$ cat config.mk
export PLATFORM = asap7
export DESIGN_NAME = fpu_sequencer
export DESIGN_NICKNAME = d
export VERILOG_FILES = /design/src/rtl/fpu_seq_pkg.sv /design/src/rtl/fp_latency_counter.sv /design/src/rtl/fpu_sequencer.sv
export SDC_FILE = /design/constraint.sdc
export NUM_CORES = 1
export LEC_CHECK = 0
export ABC_AREA = 0
export BUFFER_PORTS_ARGS = -buffer_cell BUFx2_ASAP7_75t_R
export CORE_MARGIN = 0.5
export CORE_UTILIZATION = 53
export CORNER = BC
export DETAILED_ROUTE_END_ITERATION = 10
export PLACE_DENSITY = 0.87
export RECOVER_POWER = 25
export SLEW_MARGIN = 5
export SYNTH_ARGS = -nofsm -noshare
export SYNTH_HDL_FRONTEND = slang
export SYNTH_SLANG_ARGS = --single-unit
$ cat constraint.sdc
# times in ps, capacitances in fF
create_clock -name clk -period 500 [get_ports clk]
set_clock_uncertainty 15 [all_clocks]
set_input_delay 75 -clock clk [delete_from_list [all_inputs] [get_ports clk]]
set_output_delay 75 -clock clk [all_outputs]
set_load 1 [all_outputs]
$ cat src/rtl/fpu_seq_pkg.sv
// Shared encodings for the EX-stage FP sequencer: op codes, default unit
// latencies and the sequencer state encoding.
package fpu_seq_pkg;

  typedef enum logic [2:0] {
    FOP_ITOF    = 3'b000,
    FOP_FTOI    = 3'b001,
    FOP_FNEG    = 3'b010,
    FOP_FADD    = 3'b011,
    FOP_FSUB    = 3'b100,
    FOP_FMUL    = 3'b101,
    FOP_FDIV    = 3'b110,
    FOP_ILLEGAL = 3'b111
  } fop_e;

  localparam int LAT_ADDSUB_DEF = 7;
  localparam int LAT_MUL_DEF    = 5;
  localparam int LAT_DIV_DEF    = 6;

  typedef enum logic {
    ST_IDLE = 1'b0,
    ST_RUN  = 1'b1
  } seq_state_e;

  // Zero latency marks ops resolved inside the sequencer itself.
  function automatic logic [3:0] fop_latency(input fop_e op, input logic [3:0] lat_as,
                                             input logic [3:0] lat_mul, input logic [3:0] lat_div);
    case (op)
      FOP_FADD, FOP_FSUB: fop_latency = lat_as;
      FOP_FMUL:           fop_latency = lat_mul;
      FOP_FDIV:           fop_latency = lat_div;
      default:            fop_latency = 4'd0;
    endcase
  endfunction

endpackage

$ cat src/rtl/fp_latency_counter.sv
// Down-counter tracking the fixed latency of the active FP unit; expire
// marks the last cycle of the operation (count == 1).
module fp_latency_counter (
  input  logic       clk,
  input  logic       rst,
  input  logic       i_load,
  input  logic [3:0] i_load_val,
  input  logic       i_flush,
  output logic       o_expire
);

  logic [3:0] r_cnt;

  always_ff @(posedge clk or posedge rst) begin
    if (rst)                 r_cnt <= 4'd0;
    else if (i_flush)        r_cnt <= 4'd0;
    else if (i_load)         r_cnt <= i_load_val;
    else if (r_cnt != 4'd0)  r_cnt <= r_cnt - 4'd1;
  end

  assign o_expire = (r_cnt == 4'd1);

endmodule

$ cat src/rtl/fpu_sequencer.sv
// EX-stage sequencer for the multi-cycle FP units: holds operands, stalls the
// pipeline for the unit latency and registers the selected result.
module fpu_sequencer
  import fpu_seq_pkg::*;
#(
  parameter int LAT_ADDSUB = LAT_ADDSUB_DEF,
  parameter int LAT_MUL    = LAT_MUL_DEF,
  parameter int LAT_DIV    = LAT_DIV_DEF,
  parameter int TAG_W      = 5
) (
  input  logic             clk,
  input  logic             rst,
  input  logic             issue_valid,
  input  logic [2:0]       issue_op,
  input  logic [TAG_W-1:0] issue_tag,
  input  logic [31:0]      src_a,
  input  logic [31:0]      src_b,
  input  logic             flush,
  input  logic [31:0]      addsub_result,
  input  logic [31:0]      mul_result,
  input  logic [31:0]      div_result,
  input  logic             div_by_zero,
  output logic [31:0]      unit_a,
  output logic [31:0]      unit_b,
  output logic             add_sub,
  output logic             busy,
  output logic [31:0]      result,
  output logic             result_valid,
  output logic [TAG_W-1:0] result_tag,
  output logic             result_dbz,
  output logic             illegal_op
);

  seq_state_e       r_state, w_next;
  fop_e             r_op;
  logic [TAG_W-1:0] r_tag;
  logic [31:0]      r_a, r_b;
  logic             r_add_sub;

  fop_e        w_op;
  logic [3:0]  w_lat;
  logic        w_accept, w_multi, w_expire, w_done;
  logic [31:0] w_unit_res;

  assign w_op     = fop_e'(issue_op);
  assign w_lat    = fop_latency(w_op, 4'(LAT_ADDSUB), 4'(LAT_MUL), 4'(LAT_DIV));
  assign w_multi  = (w_lat != 4'd0);
  assign w_accept = (r_state == ST_IDLE) & issue_valid & ~flush;
  // A flush landing on the capture cycle still kills the result.
  assign w_done   = (r_state == ST_RUN) & w_expire & ~flush;

  fp_latency_counter u_cnt (
    .clk        (clk),
    .rst        (rst),
    .i_load     (w_accept & w_multi),
    .i_load_val (w_lat),
    .i_flush    (flush),
    .o_expire   (w_expire)
  );

  always_ff @(posedge clk or posedge rst) begin
    if (rst) r_state <= ST_IDLE;
    else     r_state <= w_next;
  end

  always_comb begin
    w_next = r_state;
    case (r_state)
      ST_IDLE: if (w_accept && w_multi) w_next = ST_RUN;
      ST_RUN:  if (flush || w_expire)   w_next = ST_IDLE;
      default: w_next = ST_IDLE;
    endcase
  end

  always_ff @(posedge clk or posedge rst) begin
    if (rst) begin
      r_op      <= FOP_ITOF;
      r_tag     <= '0;
      r_a       <= 32'd0;
      r_b       <= 32'd0;
      r_add_sub <= 1'b1;
    end else if (w_accept) begin
      r_op      <= w_op;
      r_tag     <= issue_tag;
      r_a       <= src_a;
      r_b       <= src_b;
      r_add_sub <= (w_op != FOP_FSUB);
    end
  end

  always_comb begin
    w_unit_res = 32'd0;
    case (r_op)
      FOP_FADD, FOP_FSUB: w_unit_res = addsub_result;
      FOP_FMUL:           w_unit_res = mul_result;
      FOP_FDIV:           w_unit_res = div_result;
      default:            w_unit_res = 32'd0;
    endcase
  end

  always_ff @(posedge clk or posedge rst) begin
    if (rst) begin
      result       <= 32'd0;
      result_valid <= 1'b0;
      result_tag   <= '0;
      result_dbz   <= 1'b0;
      illegal_op   <= 1'b0;
    end else begin
      result_valid <= 1'b0;
      if (w_accept && !w_multi) begin
        result       <= (w_op == FOP_FNEG) ? {~src_a[31], src_a[30:0]} : 32'd0;
        result_valid <= 1'b1;
        result_tag   <= issue_tag;
        result_dbz   <= 1'b0;
        illegal_op   <= (w_op != FOP_FNEG);
      end else if (w_done) begin
        result       <= w_unit_res;
        result_valid <= 1'b1;
        result_tag   <= r_tag;
        result_dbz   <= (r_op == FOP_FDIV) & div_by_zero;
        illegal_op   <= 1'b0;
      end
    end
  end

  // Idle: operands pass straight through so the units start in cycle 0.
  assign unit_a  = (r_state == ST_RUN) ? r_a : src_a;
  assign unit_b  = (r_state == ST_RUN) ? r_b : src_b;
  assign add_sub = (r_state == ST_RUN) ? r_add_sub : (w_op != FOP_FSUB);
  assign busy    = ~rst & ((r_state == ST_RUN) | w_accept);

endmodule
$ cat asap7_excerpts/config.mk
# Excerpt of asap7/config.mk
# A value set with ?= is a default, which the design's own settings replace.
export DONT_USE_CELLS          = *x1p*_ASAP7* *xp*_ASAP7*
export DONT_USE_CELLS          += SDF* ICG*
export PLACE_DENSITY ?= 0.60
export MIN_ROUTING_LAYER       ?= M2
export MIN_CLK_ROUTING_LAYER   ?= M4
export MAX_ROUTING_LAYER       ?= M7
$ cat asap7_excerpts/tech.lef
# Excerpt of asap7/lef/asap7_tech_1x_201209.lef
LAYER M2
  TYPE ROUTING ;
  DIRECTION HORIZONTAL ;
  WIDTH 0.018 ;
  PITCH 0.045 0.036 ;
END M2
LAYER M3
  TYPE ROUTING ;
  DIRECTION VERTICAL ;
  PITCH 0.036 ;
  WIDTH 0.018 ;
END M3
LAYER M4
  TYPE ROUTING ;
  DIRECTION HORIZONTAL ;
  PITCH 0.048 ;
  WIDTH 0.024 ;
END M4
LAYER M5
  TYPE ROUTING ;
  DIRECTION VERTICAL ;
  PITCH 0.048 ;
  WIDTH 0.024 ;
END M5
LAYER M6
  TYPE ROUTING ;
  DIRECTION HORIZONTAL ;
  PITCH 0.064 ;
  WIDTH 0.032 ;
END M6
LAYER M7
  TYPE ROUTING ;
  DIRECTION VERTICAL ;
  PITCH 0.064 ;
  WIDTH 0.032 ;
  TYPE ROUTING ;
  DIRECTION VERTICAL ;
END M7
# Excerpt of asap7/lef/asap7sc7p5t_28_R_1x_220121a.lef
SITE asap7sc7p5t
  CLASS CORE ;
  SIZE 0.054 BY 0.270 ;
END asap7sc7p5t
$ cat asap7_excerpts/setRC.tcl
# Excerpt of asap7/setRC.tcl
# kohm/um and fF/um, for estimates until the routed wires are extracted.
set_layer_rc -layer M2 -resistance 4.62311E-02 -capacitance 1.84542E-01
set_layer_rc -layer M3 -resistance 3.63251E-02 -capacitance 1.53955E-01
set_layer_rc -layer M4 -resistance 2.03083E-02 -capacitance 1.89434E-01
set_layer_rc -layer M5 -resistance 1.93005E-02 -capacitance 1.71593E-01
set_layer_rc -layer M6 -resistance 1.18619E-02 -capacitance 1.76146E-01
set_layer_rc -layer M7 -resistance 1.25311E-02 -capacitance 1.47030E-01
set_wire_rc -signal -resistance 3.23151E-02 -capacitance 1.73323E-01
set_wire_rc -clock -resistance 5.13971E-02 -capacitance 1.44549E-01
$ cat asap7_excerpts/cells.lib
/* Parts of the Liberty data used for synthesis and timing (excerpt, values as in the source). It
   holds, for a selection of cell families, the type with the most total area after synthesis (run
   1). Some cells of the worst setup path after layout (run 1) are included. Some of that path's
   arcs have their delay table, in full. Of an arc's conditions, only those that set its delay on
   the path are kept. All files have the units and conditions of the first. Other cells, attributes
   and tables are omitted. */
/* asap7/lib/NLDM/asap7sc7p5t_AO_RVT_FF_nldm_211120.lib.gz */
library (asap7sc7p5t_AO_RVT_FF_nldm_211120) {
  delay_model : table_lookup;
  capacitive_load_unit (1,ff);
  leakage_power_unit : "1pW";
  time_unit : "1ps";
  voltage_unit : "1V";
  nom_temperature : 0;
  nom_voltage : 0.77;
  operating_conditions (PVT_0P77V_0C) {
    process : 1;
    temperature : 0;
    voltage : 0.77;
  }
  cell (AO21x1_ASAP7_75t_R) {
    area : 0.08748;
    leakage_power () {
      value : 82.0151;
    }
    pin (Y) {
      direction : output;
      function : "(A1 * A2) + (B)";
    }
    pin (A1) {
      direction : input;
      capacitance : 0.620008;
    }
    pin (A2) {
      direction : input;
      capacitance : 0.634173;
    }
    pin (B) {
      direction : input;
      capacitance : 0.634463;
    }
  }
}
/* asap7/lib/NLDM/asap7sc7p5t_INVBUF_RVT_FF_nldm_220122.lib.gz */
library (asap7sc7p5t_INVBUF_RVT_FF_nldm_211120) {
  lu_table_template (delay_template_7x7_x1) {
    variable_1 : input_net_transition;
    variable_2 : total_output_net_capacitance;
  }
  cell (BUFx6f_ASAP7_75t_R) {
    area : 0.1458;
    pin (Y) {
      direction : output;
      function : "A";
      timing () {
        related_pin : "A";
        timing_sense : positive_unate;
        timing_type : combinational;
        cell_fall (delay_template_7x7_x1) {
          index_1 ("5, 10, 20, 40, 80, 160, 320");
          index_2 ("2.88, 5.76, 11.52, 23.04, 46.08, 92.16, 184.32");
          values ( \
            "11.6621, 13.293, 16.0337, 20.8956, 30.1405, 48.369, 84.7359", \
            "13.3651, 14.9841, 17.745, 22.5971, 31.841, 50.0699, 86.4332", \
            "16.4406, 18.0847, 20.795, 25.6444, 34.9128, 53.1437, 89.5148", \
            "20.8547, 22.59, 25.426, 30.38, 39.6808, 57.9089, 94.2168", \
            "27.0463, 28.9333, 31.9833, 37.1106, 46.4456, 64.7215, 101.006", \
            "35.7222, 37.8226, 41.1084, 46.4533, 55.8543, 74.0139, 110.301", \
            "48.2373, 50.5824, 54.2681, 60.1279, 69.7688, 87.9994, 124.265" \
          );
        }
      }
    }
    pin (A) {
      direction : input;
      capacitance : 1.33316;
    }
  }
}
/* asap7/lib/NLDM/asap7sc7p5t_OA_RVT_FF_nldm_211120.lib.gz */
library (asap7sc7p5t_OA_RVT_FF_nldm_211120) {
  lu_table_template (delay_template_7x7_x1) {
    variable_1 : input_net_transition;
    variable_2 : total_output_net_capacitance;
  }
  cell (OA21x2_ASAP7_75t_R) {
    area : 0.10206;
    leakage_power () {
      value : 118.393;
    }
    pin (Y) {
      direction : output;
      function : "(A1 * B) + (A2 * B)";
      timing () {
        related_pin : "B";
        timing_sense : positive_unate;
        timing_type : combinational;
        when : "(A1 * !A2)";
        cell_rise (delay_template_7x7_x1) {
          index_1 ("5, 10, 20, 40, 80, 160, 320");
          index_2 ("1.44, 2.88, 5.76, 11.52, 23.04, 46.08, 92.16");
          values ( \
            "16.2206, 18.7715, 23.1502, 31.1067, 46.4611, 76.8978, 137.659", \
            "17.1387, 19.688, 24.067, 32.0298, 47.3849, 77.8255, 138.587", \
            "18.9316, 21.4773, 25.8598, 33.8223, 49.1643, 79.6105, 140.368", \
            "21.713, 24.3251, 28.7729, 36.8195, 52.1936, 82.6403, 143.418", \
            "25.7161, 28.3808, 32.8934, 40.9589, 56.4464, 86.9932, 147.727", \
            "31.0501, 33.8855, 38.5195, 46.6284, 62.1785, 92.6434, 153.608", \
            "37.5161, 40.666, 45.6937, 54.1401, 69.7116, 100.244, 161.192" \
          );
        }
      }
    }
    pin (A1) {
      direction : input;
      capacitance : 0.618357;
    }
    pin (A2) {
      direction : input;
      capacitance : 0.64849;
    }
    pin (B) {
      direction : input;
      capacitance : 0.636321;
    }
  }
}
/* asap7/lib/NLDM/asap7sc7p5t_SIMPLE_RVT_FF_nldm_211120.lib.gz */
library (asap7sc7p5t_SIMPLE_RVT_FF_nldm_250407) {
  cell (NAND2x1_ASAP7_75t_R) {
    area : 0.08748;
    cell_leakage_power : 73.0228;
    leakage_power () {
      value : 73.0228;
    }
    pin (Y) {
      direction : output;
      function : "(!A) + (!B)";
    }
    pin (A) {
      direction : input;
      capacitance : 1.07898;
    }
    pin (B) {
      direction : input;
      capacitance : 1.08055;
    }
  }
}
/* asap7/lib/NLDM/asap7sc7p5t_SEQ_RVT_FF_nldm_220123.lib */
library (asap7sc7p5t_SEQ_RVT_FF_nldm_220123) {
  cell (DFFASRHQNx1_ASAP7_75t_R) {
    area : 0.37908;
    leakage_power () {
      value : 190.671;
    }
    pin (QN) {
      direction : output;
      function : "IQN";
    }
    pin (CLK) {
      direction : input;
      capacitance : 0.503152;
    }
    pin (D) {
      direction : input;
      capacitance : 0.623429;
    }
    pin (RESETN) {
      direction : input;
      capacitance : 0.802909;
    }
    pin (SETN) {
      direction : input;
      capacitance : 1.16446;
    }
    ff (IQN,IQNN) {
      clear : "!SETN";
      clocked_on : "CLK";
      next_state : "!D";
      preset : "!RESETN";
    }
  }
}
==> Word level (Yosys, flattened, before mapping) <==
Cells that the tools add are included.
{ "op_classes": {"reduce_logical": 10, "addsub": 1, "bitwise_logic": 12, "muxes": 22, "eq_ne": 12} }
{ "ops": {"columns": ["operator", "n"], "rows": [
  ["$mux W32", 5],
  ["$pmux W32 S3", 1],
  ["$eq A3 B3 Y1 const B", 6],
  ["$mux W4", 3],
  ["$mux W5", 2],
  ["$eq A3 B2 Y1 const B", 3],
  ["$mux W1", 9],
  ["$pmux W3 S3", 1],
  ["$reduce_bool A4 Y1", 2],
  ["$and A1 B1 Y1", 7],
  ["$eq A4 B1 Y1 const B", 1],
  ["$not A1 Y1", 4],
  ["$reduce_or A2 Y1", 2],
  ["$sub A4 B1 Y4 const B", 1],
  ["$ne A3 B2 Y1 const B", 1],
  ["$ne A3 B3 Y1 const B", 1],
  ["$reduce_bool A3 Y1", 1],
  ["$logic_and A1 B1 Y1", 2],
  ["$pmux W1 S2", 1],
  ["$reduce_bool A2 Y1", 1],
  ["$logic_not A1 Y1", 1],
  ["$logic_or A1 B1 Y1", 1],
  ["$or A1 B1 Y1", 1]
]} }
{ "word_totals": {"output_inout_bits": 106, "reg_bits": 118, "elab_cells": 69} }

==> Depth between registers and ports, before layout <==
Gate-level depths: netlist (run 1).
{ "logic_depth": {"word_depth": 7, "mapped_depth": 8, "depth_no_buf": 5} }

==> Modules after synthesis <==
A second synthesis (run 1) with hierarchy kept.
{ "hier_totals": {"hier_cells": 696, "area_unflattened_um2": 98.138} }
{ "modules_own_cells": {"columns": ["module", "area_each_um2", "n_inst", "cells_each"], "rows": [
  ["fpu_sequencer", 94.391, 1, 669],
  ["fp_latency_counter", 3.747, 1, 27]
]} }

==> Least setup slack after synthesis (run 1) <==
No wires, ideal clock.
{ "synth_timing": {"path_type": "in2out", "from": "input port rst", "to": "output port busy", "t_required_ps": 410.0, "arrival_ps": 373.4, "path_stages": 2, "setup_slack_ps": 36.6, "path_cell_list": "INVx1 OA21x2"} }
{ "synth_between": {"elab_chain_len": 2} }
{ "synth_rtl": {"columns": ["item", "line", "text"], "rows": [
  ["start: declaration", "fpu_sequencer.sv:12", "input logic rst,"],
  ["$not A1 Y1", "fpu_sequencer.sv:130", "assign busy = ~rst & ((r_state == ST_RUN) | w_accept);"],
  ["$and A1 B1 Y1", "fpu_sequencer.sv:130", null],
  ["end: declaration", "fpu_sequencer.sv:26", "output logic busy,"]
]} }
No other way between the ends.

==> Worst setup path after layout (run 1) <==
{ "layout_timing": {"from": "register r_state", "to": "output port unit_a[9]"} }
{ "layout_between": {"elab_chain_len": 1} }
{ "layout_rtl": {"columns": ["item", "line", "text"], "rows": [
  ["start: declaration", "fpu_sequencer.sv:34", "seq_state_e r_state, w_next;"],
  ["start signal: assignment", "fpu_sequencer.sv:63", "else r_state <= w_next;"],
  ["$mux W32", "fpu_sequencer.sv:127", "assign unit_a = (r_state == ST_RUN) ? r_a : src_a;"],
  ["end: declaration", "fpu_sequencer.sv:23", "output logic [31:0] unit_a,"]
]} }
No other way between the ends.

==> Use of the excerpt's cells after synthesis (run 1) <==
{ "synth_cells_by_type": {"columns": ["cell", "n", "area_um2"], "rows": [
  ["DFFASRHQNx1", 118, 44.731],
  ["OA21x2", 145, 14.799],
  ["NAND2x1", 160, 13.997],
  ["AO21x1", 70, 6.124],
  ["BUFx6f", 6, 0.875],
  ["other types (30)", 321, 30.662],
  ["total", 820, 111.187]
]} }

==> Slew, load and delay along the final worst setup path (run 1) <==
Loads are pin plus wire capacitance. Wire resistance can move a delay away from a plain table lookup.
{ "layout_launch": {"path_type": "reg2out", "launch_clock_arrival_ps": 60.3} }
{ "layout_arcs": {"columns": ["cell", "arc", "edges", "input_wire_delay_ps", "input_slew_ps", "fanout", "output_load_fF", "arc_delay_ps", "t_out_ps"], "rows": [
  ["DFFASRHQNx1", "CLK->QN", "rise->rise", 0.0, 11.1, 6, 6.01, 58.3, 118.6],
  ["INVx3", "A->Y", "rise->fall", 0.6, 46.1, 58, 56.01, 51.5, 170.7],
  ["BUFx6f", "A->Y", "fall->fall", 16.1, 119.2, 74, 70.92, 40.7, 227.4],
  ["NAND2x1", "B->Y", "fall->rise", 44.9, 149.5, 1, 0.74, 25.0, 297.3],
  ["OA21x2", "B->Y", "rise->rise", 0.1, 27.4, 1, 1.23, 19.6, 317.0],
  ["BUFx2", "A->Y", "rise->rise", 0.2, 11.6, 1, 1.16, 14.3, 331.5]
]} }
{ "layout_path_end": {"arrival_ps": 331.6, "t_required_ps": 410.0, "setup_slack_ps": 78.4} }

==> results of run 1 <==
critical path: stages, from the launching register on:
cell,delay [ps]
DFFASRHQNx1,58
INVx3,52
BUFx6f,41
NAND2x1,25
OA21x2,20
BUFx2,14
per-stage QoR:
stage | hold slack [ps] | worst slack [ps] | instances | total power [W]
after floorplan | 26.98 | 36.56 | 937 | 0.0008573
after global placement | 28.48 | 177.6 | 1258 | 0.0009740
after detailed placement | 29.89 | 171.7 | 1258 | 0.0009803
after CTS | 11.81 | 113.2 | 1290 | 0.001398
after global routing | 10.63 | 84.18 | 1290 | 0.001438
final | 13.17 | 78.45 | 1290 | 0.001401
worst paths after layout:
kind                       startpoint          to  slack, ps
min                          src_b[3]      r_b[3]         13
max                           r_state   unit_a[9]         78
max in group asynchronous         rst  result[13]        176
min in group asynchronous         rst     r_b[12]         82
max reg2reg                   r_state     r_b[13]        143
min reg2reg                result_dbz  result_dbz         30
routing by layer:
layer / up-vias / wire, um / global-route usage
M7: - / 0 / 0
M6: 0 / 0 / 0
M5: 0 / 109 / 0.03793
M4: 178 / 359 / 0.04486
M3: 745 / 1315 / 0.2673
M2: 4973 / 891 / 0.3068
M1: 3389 / - / -
power groups by stage:
stage / registers (W) / clock network, W / logic, W
after global placement: 0.000498 / 0 / 0.000476
after CTS: 0.000494 / 0.000422 / 0.000483
after detailed placement: 0.000499 / 0 / 0.000482
after floorplan: 0.000488 / 0 / 0.000369
final: 0.000495 / 0.000420 / 0.000485
after global routing: 0.000500 / 0.000434 / 0.000505
flip-flops by register name, indices dropped and copies added, names as in the netlist:
| name | flops |
|---|---|
| r_state | 1 |
| result | 32 |
| r_b | 32 |
| illegal_op | 1 |
| result_valid | 1 |
| result_tag | 5 |
| r_a | 32 |
| r_tag | 5 |
| u_cnt.r_cnt | 4 |
| r_op | 3 |
| result_dbz | 1 |
| r_add_sub | 1 |
logic make-up after synthesis:
group,Yosys count,share of synthesized area
other cells,1,0.0003934
compound gates,314,0.3105
flops,118,0.4023
simple gates,246,0.1976
buf+inv,140,0.08760
xor+xnor,1,0.001574
layout by cell type, fill, tap and decap left out, types with 11 or more instances in the layout:
master       instances
NAND2x1            160
OAI21x1             16
BUFx10              16
DFFASRHQNx1        118
AO32x1              12
AO21x1              70
AND3x1              24
AO221x1             21
OA21x2             145
OA211x2             16
AO22x1              11
AND2x2              40
TIEHIx1            118
INVx1               67
BUFx2              283
layout make-up:
type	instances	area (um^2)	share of cell area
clock buffer	27	4.884	0.03508
clock inverter	5	0.4082	0.002932
inverter	71	3.208	0.02304
multi-input combinational	561	56.85	0.4083
sequential	118	44.73	0.3213
tap	106	3.091	0.02220
tie	118	5.161	0.03707
timing repair buffer	284	20.89	0.1501
==> impl_metrics.yaml, run 1 <==
global_route:
  grt_pass1_wl_um: 4168
  grt_max_degree: 75
  grt_pass1_vias: 8588
  grt_remaining_overflow: 0
  grt.total_usage: 0.1337
final_layout:
  fin_area_um2: 139.2
  drive_above_1_share: 0.4485
  postLayoutCoreUtil: 0.6748
  nets: 1344
  num_antenna_cells: 0
  num-fill-cells: 1124
  syn_to_final_growth_pct: 25.22
logic_synthesis:
  yosysTopAreaCellShare: 0.4023
  postSynthCellCount: 820
  async_flop_share: 1.000
  synthesis.area_um2: 111.2
  avgSynthCellArea_um2: 0.1356
  ys.flop_type: "DFFASRHQNx1"
  yosysWarnings: 1
  synth_most_common_cell: "NAND2x1"
  yosys.area.top_type: "DFFASRHQNx1"
  synth_seq_area_share: 0.4023
  synth_area_leaders: "DFFASRHQNx1 40%, OA21x2 13%, NAND2x1 13%"
  synth_commonest_cells: "160 x NAND2x1, 145 x OA21x2, 118 x DFFASRHQNx1"
  synth-seq-cells: 118
  synth_cell_type_count: 35
power_and_ir_drop:
  netSwitchingFraction: 0.3147
  p_int_w: 0.0009600
  power_leakage_nw: 72.12
  p_seq_frac: 0.354
  p_switching_w: 0.0004409
  power_frac_clock: 0.300
  peakVddDrop_uv: 3563
  p_comb_frac: 0.347
  power_density_nw_per_um2: 10060
timing:
  fin_crit_sh: 0.8431
  period_minus_slack_ps: 421.6
  fmax_mhz: 2372
  hold_viol: 0
  slew_viol_final: 58
  tns_ps: 0
  finalSetupViolCount: 0
  relSlewSlack: -0.1682
  worstMarginPinSlew_ps: 373.8
  rsz0062_at_grt: "no"
clock_network:
  cts_setup_buffers: 0
  cts.sinks: 118
  holdBufCountCts: 0
  tritoncts: "done"
  root_buffer: "BUFx4"
  ctsResizeCount: 0
  clockBufferDepth: 2
  path_clk_slew_ps: 12
  cts_buffers: 17
  htree_levels: 4
  clk_latency_ps: 61
critical_path:
  r2r_cells: 5
  cp-end-kind: "primary output"
  cp.required_ps: 410
  worst_setup_path_start_kind: "flop"
  crit_type: "reg -> out"
  cp.arrival_ps: 332
  critPathMaxFanout: 74
hold_path:
  holdPathStages: 2
  hold_class: "in -> reg"
floorplan:
  rows: 53
  start_util: 0.5389
  die_y_um: 15.48
  chipWidth_um: 15.48
  core_area_um2: 206.3
  ios: 279
  fp.dieArea_um2: 239.8
place:
  port_buffers: 278
  dpl.hpwl_um: 1949
  dpl-instance-area_um2: 134.0
  place_congestion: 0.5574
detailed_routing:
  ant_nets: 0
  wirelength_um: 2675
  wl_per_cell_um: 2.074
  firstDrtPassIters: 4
  drc: 0
  drt_iter0_drc: 274
  vias_per_cell: 7.198
  num_vias: 9285
run:
  maxCapViolCount: 1
status:
  violations: "capacitance limit, slew limit"
  outcome: "finished with violations"
Power figures use the tool's default switching activity.
==> inputs of run 2 (changes only) <==
ABC_AREA = 1   (was 0)
clock period = 413 ps   (was 500 ps; I/O delays follow)
==> impl_metrics.yaml, run 2 <==
logic_synthesis:
  yosys.area.top_type: "DFFASRHQNx1"
  synth_cell_type_count: 28
  ys.flop_type: "DFFASRHQNx1"
  synth-seq-cells: 118
  avgSynthCellArea_um2: 0.1251
  synthesis.area_um2: 111.8
  yosysWarnings: 1
  synth_area_leaders: "DFFASRHQNx1 40%, NOR2x1 15%, AO21x1 11%"
  yosysTopAreaCellShare: 0.3999
  async_flop_share: 1.000
  synth_most_common_cell: "NOR2x1"
  postSynthCellCount: 894
  synth_seq_area_share: 0.3999
  synth_commonest_cells: "192 x NOR2x1, 157 x INVx1, 141 x AO21x1"
place:
  port_buffers: 278
  dpl.hpwl_um: 1939
  pre_cts_ws_ps: 102.4
  place_congestion: 0.5764
floorplan:
  chipWidth_um: 15.53
  die_y_um: 15.53
  fp.dieArea_um2: 241.1
  ios: 279
  rows: 53
  start_util: 0.5401
  core_area_um2: 207.1
clock_network:
  tritoncts: "done"
  htree_levels: 4
  clk_latency_ps: 62
  cts.sinks: 118
  cts_buffers: 17
  clockBufferDepth: 2
  root_buffer: "BUFx4"
  cts_setup_buffers: 0
  path_clk_slew_ps: 12
critical_path:
  cp_slowest_cell: "BUFx6f"
  cp.required_ps: 336
  crit_family: "buffers and inverters"
  cp.arrival_ps: 285
  max_stage_delay_ps: 48
  worst_setup_path_start_kind: "flop"
  critPathBufInv: 2
  crit_type: "reg -> out"
  cp-end-kind: "primary output"
  critPathMaxFanout: 130
  crit_chain: "BUFx6f, NOR2x1, AO21x1, BUFx2"
detailed_routing:
  num_vias: 9367
  firstDrtPassIters: 4
  drt_iter0_drc: 241
  drc: 0
  wl_m2_um: 906
  wl_per_cell_um: 1.879
  route.m3.wl_um: 1253
  vias_per_cell: 6.601
  wl_m4_um: 381
  ant_nets: 0
  wirelength_um: 2667
hold_path:
  hold_class: "in -> reg"
status:
  violations: "capacitance limit, slew limit"
  outcome: "finished with violations"
timing:
  finalSetupViolCount: 0
  fin_crit_sh: 0.8766
  hold_viol: 0
  period_minus_slack_ps: 362.0
  rsz0062_at_grt: "no"
  relSlewSlack: -0.1750
  tns_ps: 0
  worstMarginPinSlew_ps: 376.0
  finalWorstSetupSlack_ps: 50.96
  slew_viol_final: 56
  fmax_mhz: 2762
global_route:
  busiest_layer: "M2"
  grt_remaining_overflow: 0
  grt_use_m4: 0.04633
  grt_pass1_wl_um: 4238
  use_m2: 0.3170
  grt_max_degree: 131
  grt.total_usage: 0.1348
  grt_util_m3: 0.2594
  grt_pass1_vias: 8841
power_and_ir_drop:
  power_frac_clock: 0.289
  totalPowerFinal_w: 0.001777
  netSwitchingFraction: 0.3439
  p_seq_frac: 0.335
  p_comb_frac: 0.376
  p_switching_w: 0.0006113
  power_density_nw_per_um2: 12240
  power_leakage_nw: 67.36
  peakVddDrop_uv: 4289
  p_int_w: 0.001166
run:
  maxCapViolCount: 1
final_layout:
  syn_to_final_growth_pct: 29.83
  multi_input_area_um2: 55.46
  reg_top3: "r_a x32, r_b x32, result x32"
  register_area_um2: 44.73
  num-fill-cells: 1075
  nets: 1473
  final_cell_mix: "325 x BUFx2, 192 x NOR2x1, 157 x INVx1"
  layout_commonest_cell: "BUFx2"
  postLayoutCoreUtil: 0.7011
  drive_above_1_share: 0.2940
  num_antenna_cells: 0
## run 2: metal layers
layer | part of all wire | vias to the layer above
M2 | 0.34 | 4890
M4 | 0.14 | 165
M1 | - | 3536
M3 | 0.47 | 776
M7 | 0 | -
M5 | 0.047 | 0
M6 | 0 | 0
## run 2: logic make-up (layout without fill, tap and decap cells)
logic type	after synthesis	in the layout	share of synthesized area
flops	118	118	0.3999
compound gates	280	280	0.2636
xor+xnor	2	2	0.002868
buf+inv	219	521	0.1038
other cells	1	118	0.0003911
simple gates	274	274	0.2294
## run 2: path summary, 6_finish.rpt
kind | startpoint | end | slack (ps) | depth (start not counted)
worst max-delay path | r_state | unit_a[20] | 51 | 4
worst min-delay path | issue_op[1] | r_op[1] | 2 | 2
worst max register to register | r_state | result[21] | 106 | 7
worst min register to register | illegal_op | illegal_op | 25 | 1
max in group asynchronous | rst | r_add_sub | 70 | 3
min in group asynchronous | rst | r_b[7] | 62 | 2
## run 2: worst register-to-register path, stage delays in order, from the launching register on
cell,delay (ps)
DFFASRHQNx1,47
BUFx6f,49
NOR2x1,43
NAND3x2,30
OAI21x1,18
INVx3,31
NOR2x1,48
AOI21x1,12
## run 2: through the flow
step / cell area, um^2 / cells / hold slack [ps]
6_report: 145.2 / 1419 / 2.275
3_5_place_dp: 136.9 / 1345 / 23.89
4_1_cts: 144.9 / 1413 / 0.3211
2_1_floorplan: 117.0 / 1011 / 21.84
3_3_place_gp: 136.9 / 1345 / 23.81
5_1_grt: 145.2 / 1419 / 0.1063
## run 2: final cells by class
class / instances / area share
clock buffer: 27 / 0.03404
clock inverter: 5 / 0.002711
inverter: 159 / 0.04820
multi-input combinational: 556 / 0.3820
sequential: 118 / 0.3081
tap: 106 / 0.02129
tie: 118 / 0.03555
timing repair buffer: 330 / 0.1682
## run 2: power groups by stage
stage | Clock, W | Combinational [W] | Sequential [W]
CTS | 0.000518 | 0.000663 | 0.000594
finish | 0.000514 | 0.000668 | 0.000595
global placement | 0 | 0.000645 | 0.000599
detailed placement | 0 | 0.000653 | 0.000601
floorplan | 0 | 0.000474 | 0.000594
global route | 0.000533 | 0.000698 | 0.000601
## run 2: what timing repair did
item / 4_1_cts / 5_1_grt
setup endpoints to repair: 0 / 0
gates resized for setup: 0 / 0
hold endpoints to repair: 39 / 6
hold buffers: 36 / 6
==> inputs of run 3 (changes only) <==
ABC_AREA = default   (was 1)
==> impl_metrics.yaml, run 3 (same netlist as run 1, synthesis figures left out) <==
final_layout:
  reg_top3: "r_a x32, r_b x32, result x32"
  drive_above_1_share: 0.4780
  layout_commonest_cell: "BUFx2"
  syn_to_final_growth_pct: 29.52
  final_cell_mix: "346 x BUFx2, 160 x NAND2x1, 145 x OA21x2"
  num_antenna_cells: 0
  postLayoutCoreUtil: 0.6980
  nets: 1412
status:
  outcome: "finished with violations"
  violations: "capacitance limit, slew limit"
timing:
  finalWorstSetupSlack_ps: 63.11
  fmax_mhz: 2858
  hold_viol: 0
  period_minus_slack_ps: 349.9
  rsz0062_at_grt: "no"
  relSlewSlack: -0.2310
  worstMarginPinSlew_ps: 393.9
  slew_viol_final: 119
  fin_crit_sh: 0.8472
  tns_ps: 0
  finalSetupViolCount: 0
detailed_routing:
  vias_per_cell: 7.028
  firstDrtPassIters: 4
  drt_iter0_drc: 261
  drc: 0
  num_vias: 9537
  ant_nets: 0
  wl_per_cell_um: 2.021
  wirelength_um: 2742
critical_path:
  cp_slowest_cell: "DFFASRHQNx1"
  crit_chain: "INVx3, BUFx3, NAND2x1, OA21x2, BUFx2"
  max_stage_delay_ps: 58
  critPathMaxFanout: 55
  worst_setup_path_start_kind: "flop"
  critPathBufInv: 3
  crit_family: "flip-flops"
  crit_type: "reg -> out"
  cp.required_ps: 336
  cp-end-kind: "primary output"
  cp.arrival_ps: 273
  reg2reg_slack_ps: 129
power_and_ir_drop:
  p_int_w: 0.001156
  p_comb_frac: 0.359
  p_seq_frac: 0.350
  power_leakage_nw: 75.08
  peakVddDrop_uv: 4432
  power_frac_clock: 0.291
  power_density_nw_per_um2: 11770
  netSwitchingFraction: 0.3183
  p_switching_w: 0.0005396
place:
  pre_cts_ws_ps: 125.0
  dpl.hpwl_um: 1943
  place_congestion: 0.5734
  port_buffers: 278
hold_path:
  hold_class: "in -> reg"
clock_network:
  clk_latency_ps: 62
  root_buffer: "BUFx4"
  cts.sinks: 118
  tritoncts: "done"
  cts_buffers: 17
  ctsResizeCount: 0
  clockBufferDepth: 2
  path_clk_slew_ps: 10
  htree_levels: 4
floorplan:
  die_y_um: 15.48
  fp.dieArea_um2: 239.8
  start_util: 0.5389
  rows: 53
  core_area_um2: 206.3
  ios: 279
  chipWidth_um: 15.48
global_route:
  grt_max_degree: 119
  grt_pass1_wl_um: 4203
  grt_use_m4: 0.05705
  grt_remaining_overflow: 0
  grt.total_usage: 0.1349
  use_m2: 0.2976
  grt_util_m3: 0.2660
  busiest_layer: "M2"
  grt_pass1_vias: 8678
run:
  maxCapViolCount: 1
==> run 3: area by class of cell <==
cell class,instances,area (um^2)
Clock buffer,25,4.578
Clock inverter,6,0.4811
Fill cell,1085,62.31
Inverter,71,3.208
Multi-Input combinational cell,561,56.85
Sequential cell,118,44.73
Tap cell,106,3.091
Tie cell,118,5.161
Timing Repair Buffer,352,25.91
==> run 3: final timing paths <==
path	cells past startpoint	end	start
setup / recovery	5	unit_a[5]	r_state
hold / removal	3	result[11]	addsub_result[11]
setup reg to reg	4	result[27]	r_state
hold reg to reg	1	result_dbz	result_dbz
max in group asynchronous	3	r_add_sub	rst
min in group asynchronous	3	r_b[27]	rst
==> run 3: through the flow <==
stage	instances	hold slack, ps	area (um^2)	total power (W)
after floorplan	937	26.98	116.3	0.001035
after global routing	1357	0.08345	144.0	0.001744
after CTS	1314	0.01914	141.0	0.001681
final	1357	2.414	144.0	0.001696
after global placement	1262	28.67	134.4	0.001178
after detailed placement	1262	28.52	134.4	0.001186
==> run 3: power groups by stage <==
stage | registers [W] | logic [W] | clock network (W)
2_1_floorplan | 0.000589 | 0.000447 | 0
3_3_place_gp | 0.000596 | 0.000583 | 0
3_5_place_dp | 0.000597 | 0.000589 | 0
4_1_cts | 0.000591 | 0.000595 | 0.000495
5_1_grt | 0.000598 | 0.000634 | 0.000511
6_report | 0.000593 | 0.000608 | 0.000494
==> run 3: per-layer routing <==
metal | vias to the layer above | wire length [um]
M5 | 0 | 133
M3 | 798 | 1328
M4 | 177 | 392
M7 | - | 0
M2 | 5036 | 888
M1 | 3526 | -
M6 | 0 | 0
==> run 3: repair_timing <==
item / 4_1_cts / 5_1_grt
setup buffers: 0 / 0
endpoints found under the hold margin: 21 / 48
hold buffers: 21 / 43
==> run 3: worst min-delay path: stages <==
cell	delay [ps]
BUFx2	12
AOI221x1	9
AOI221x1	9
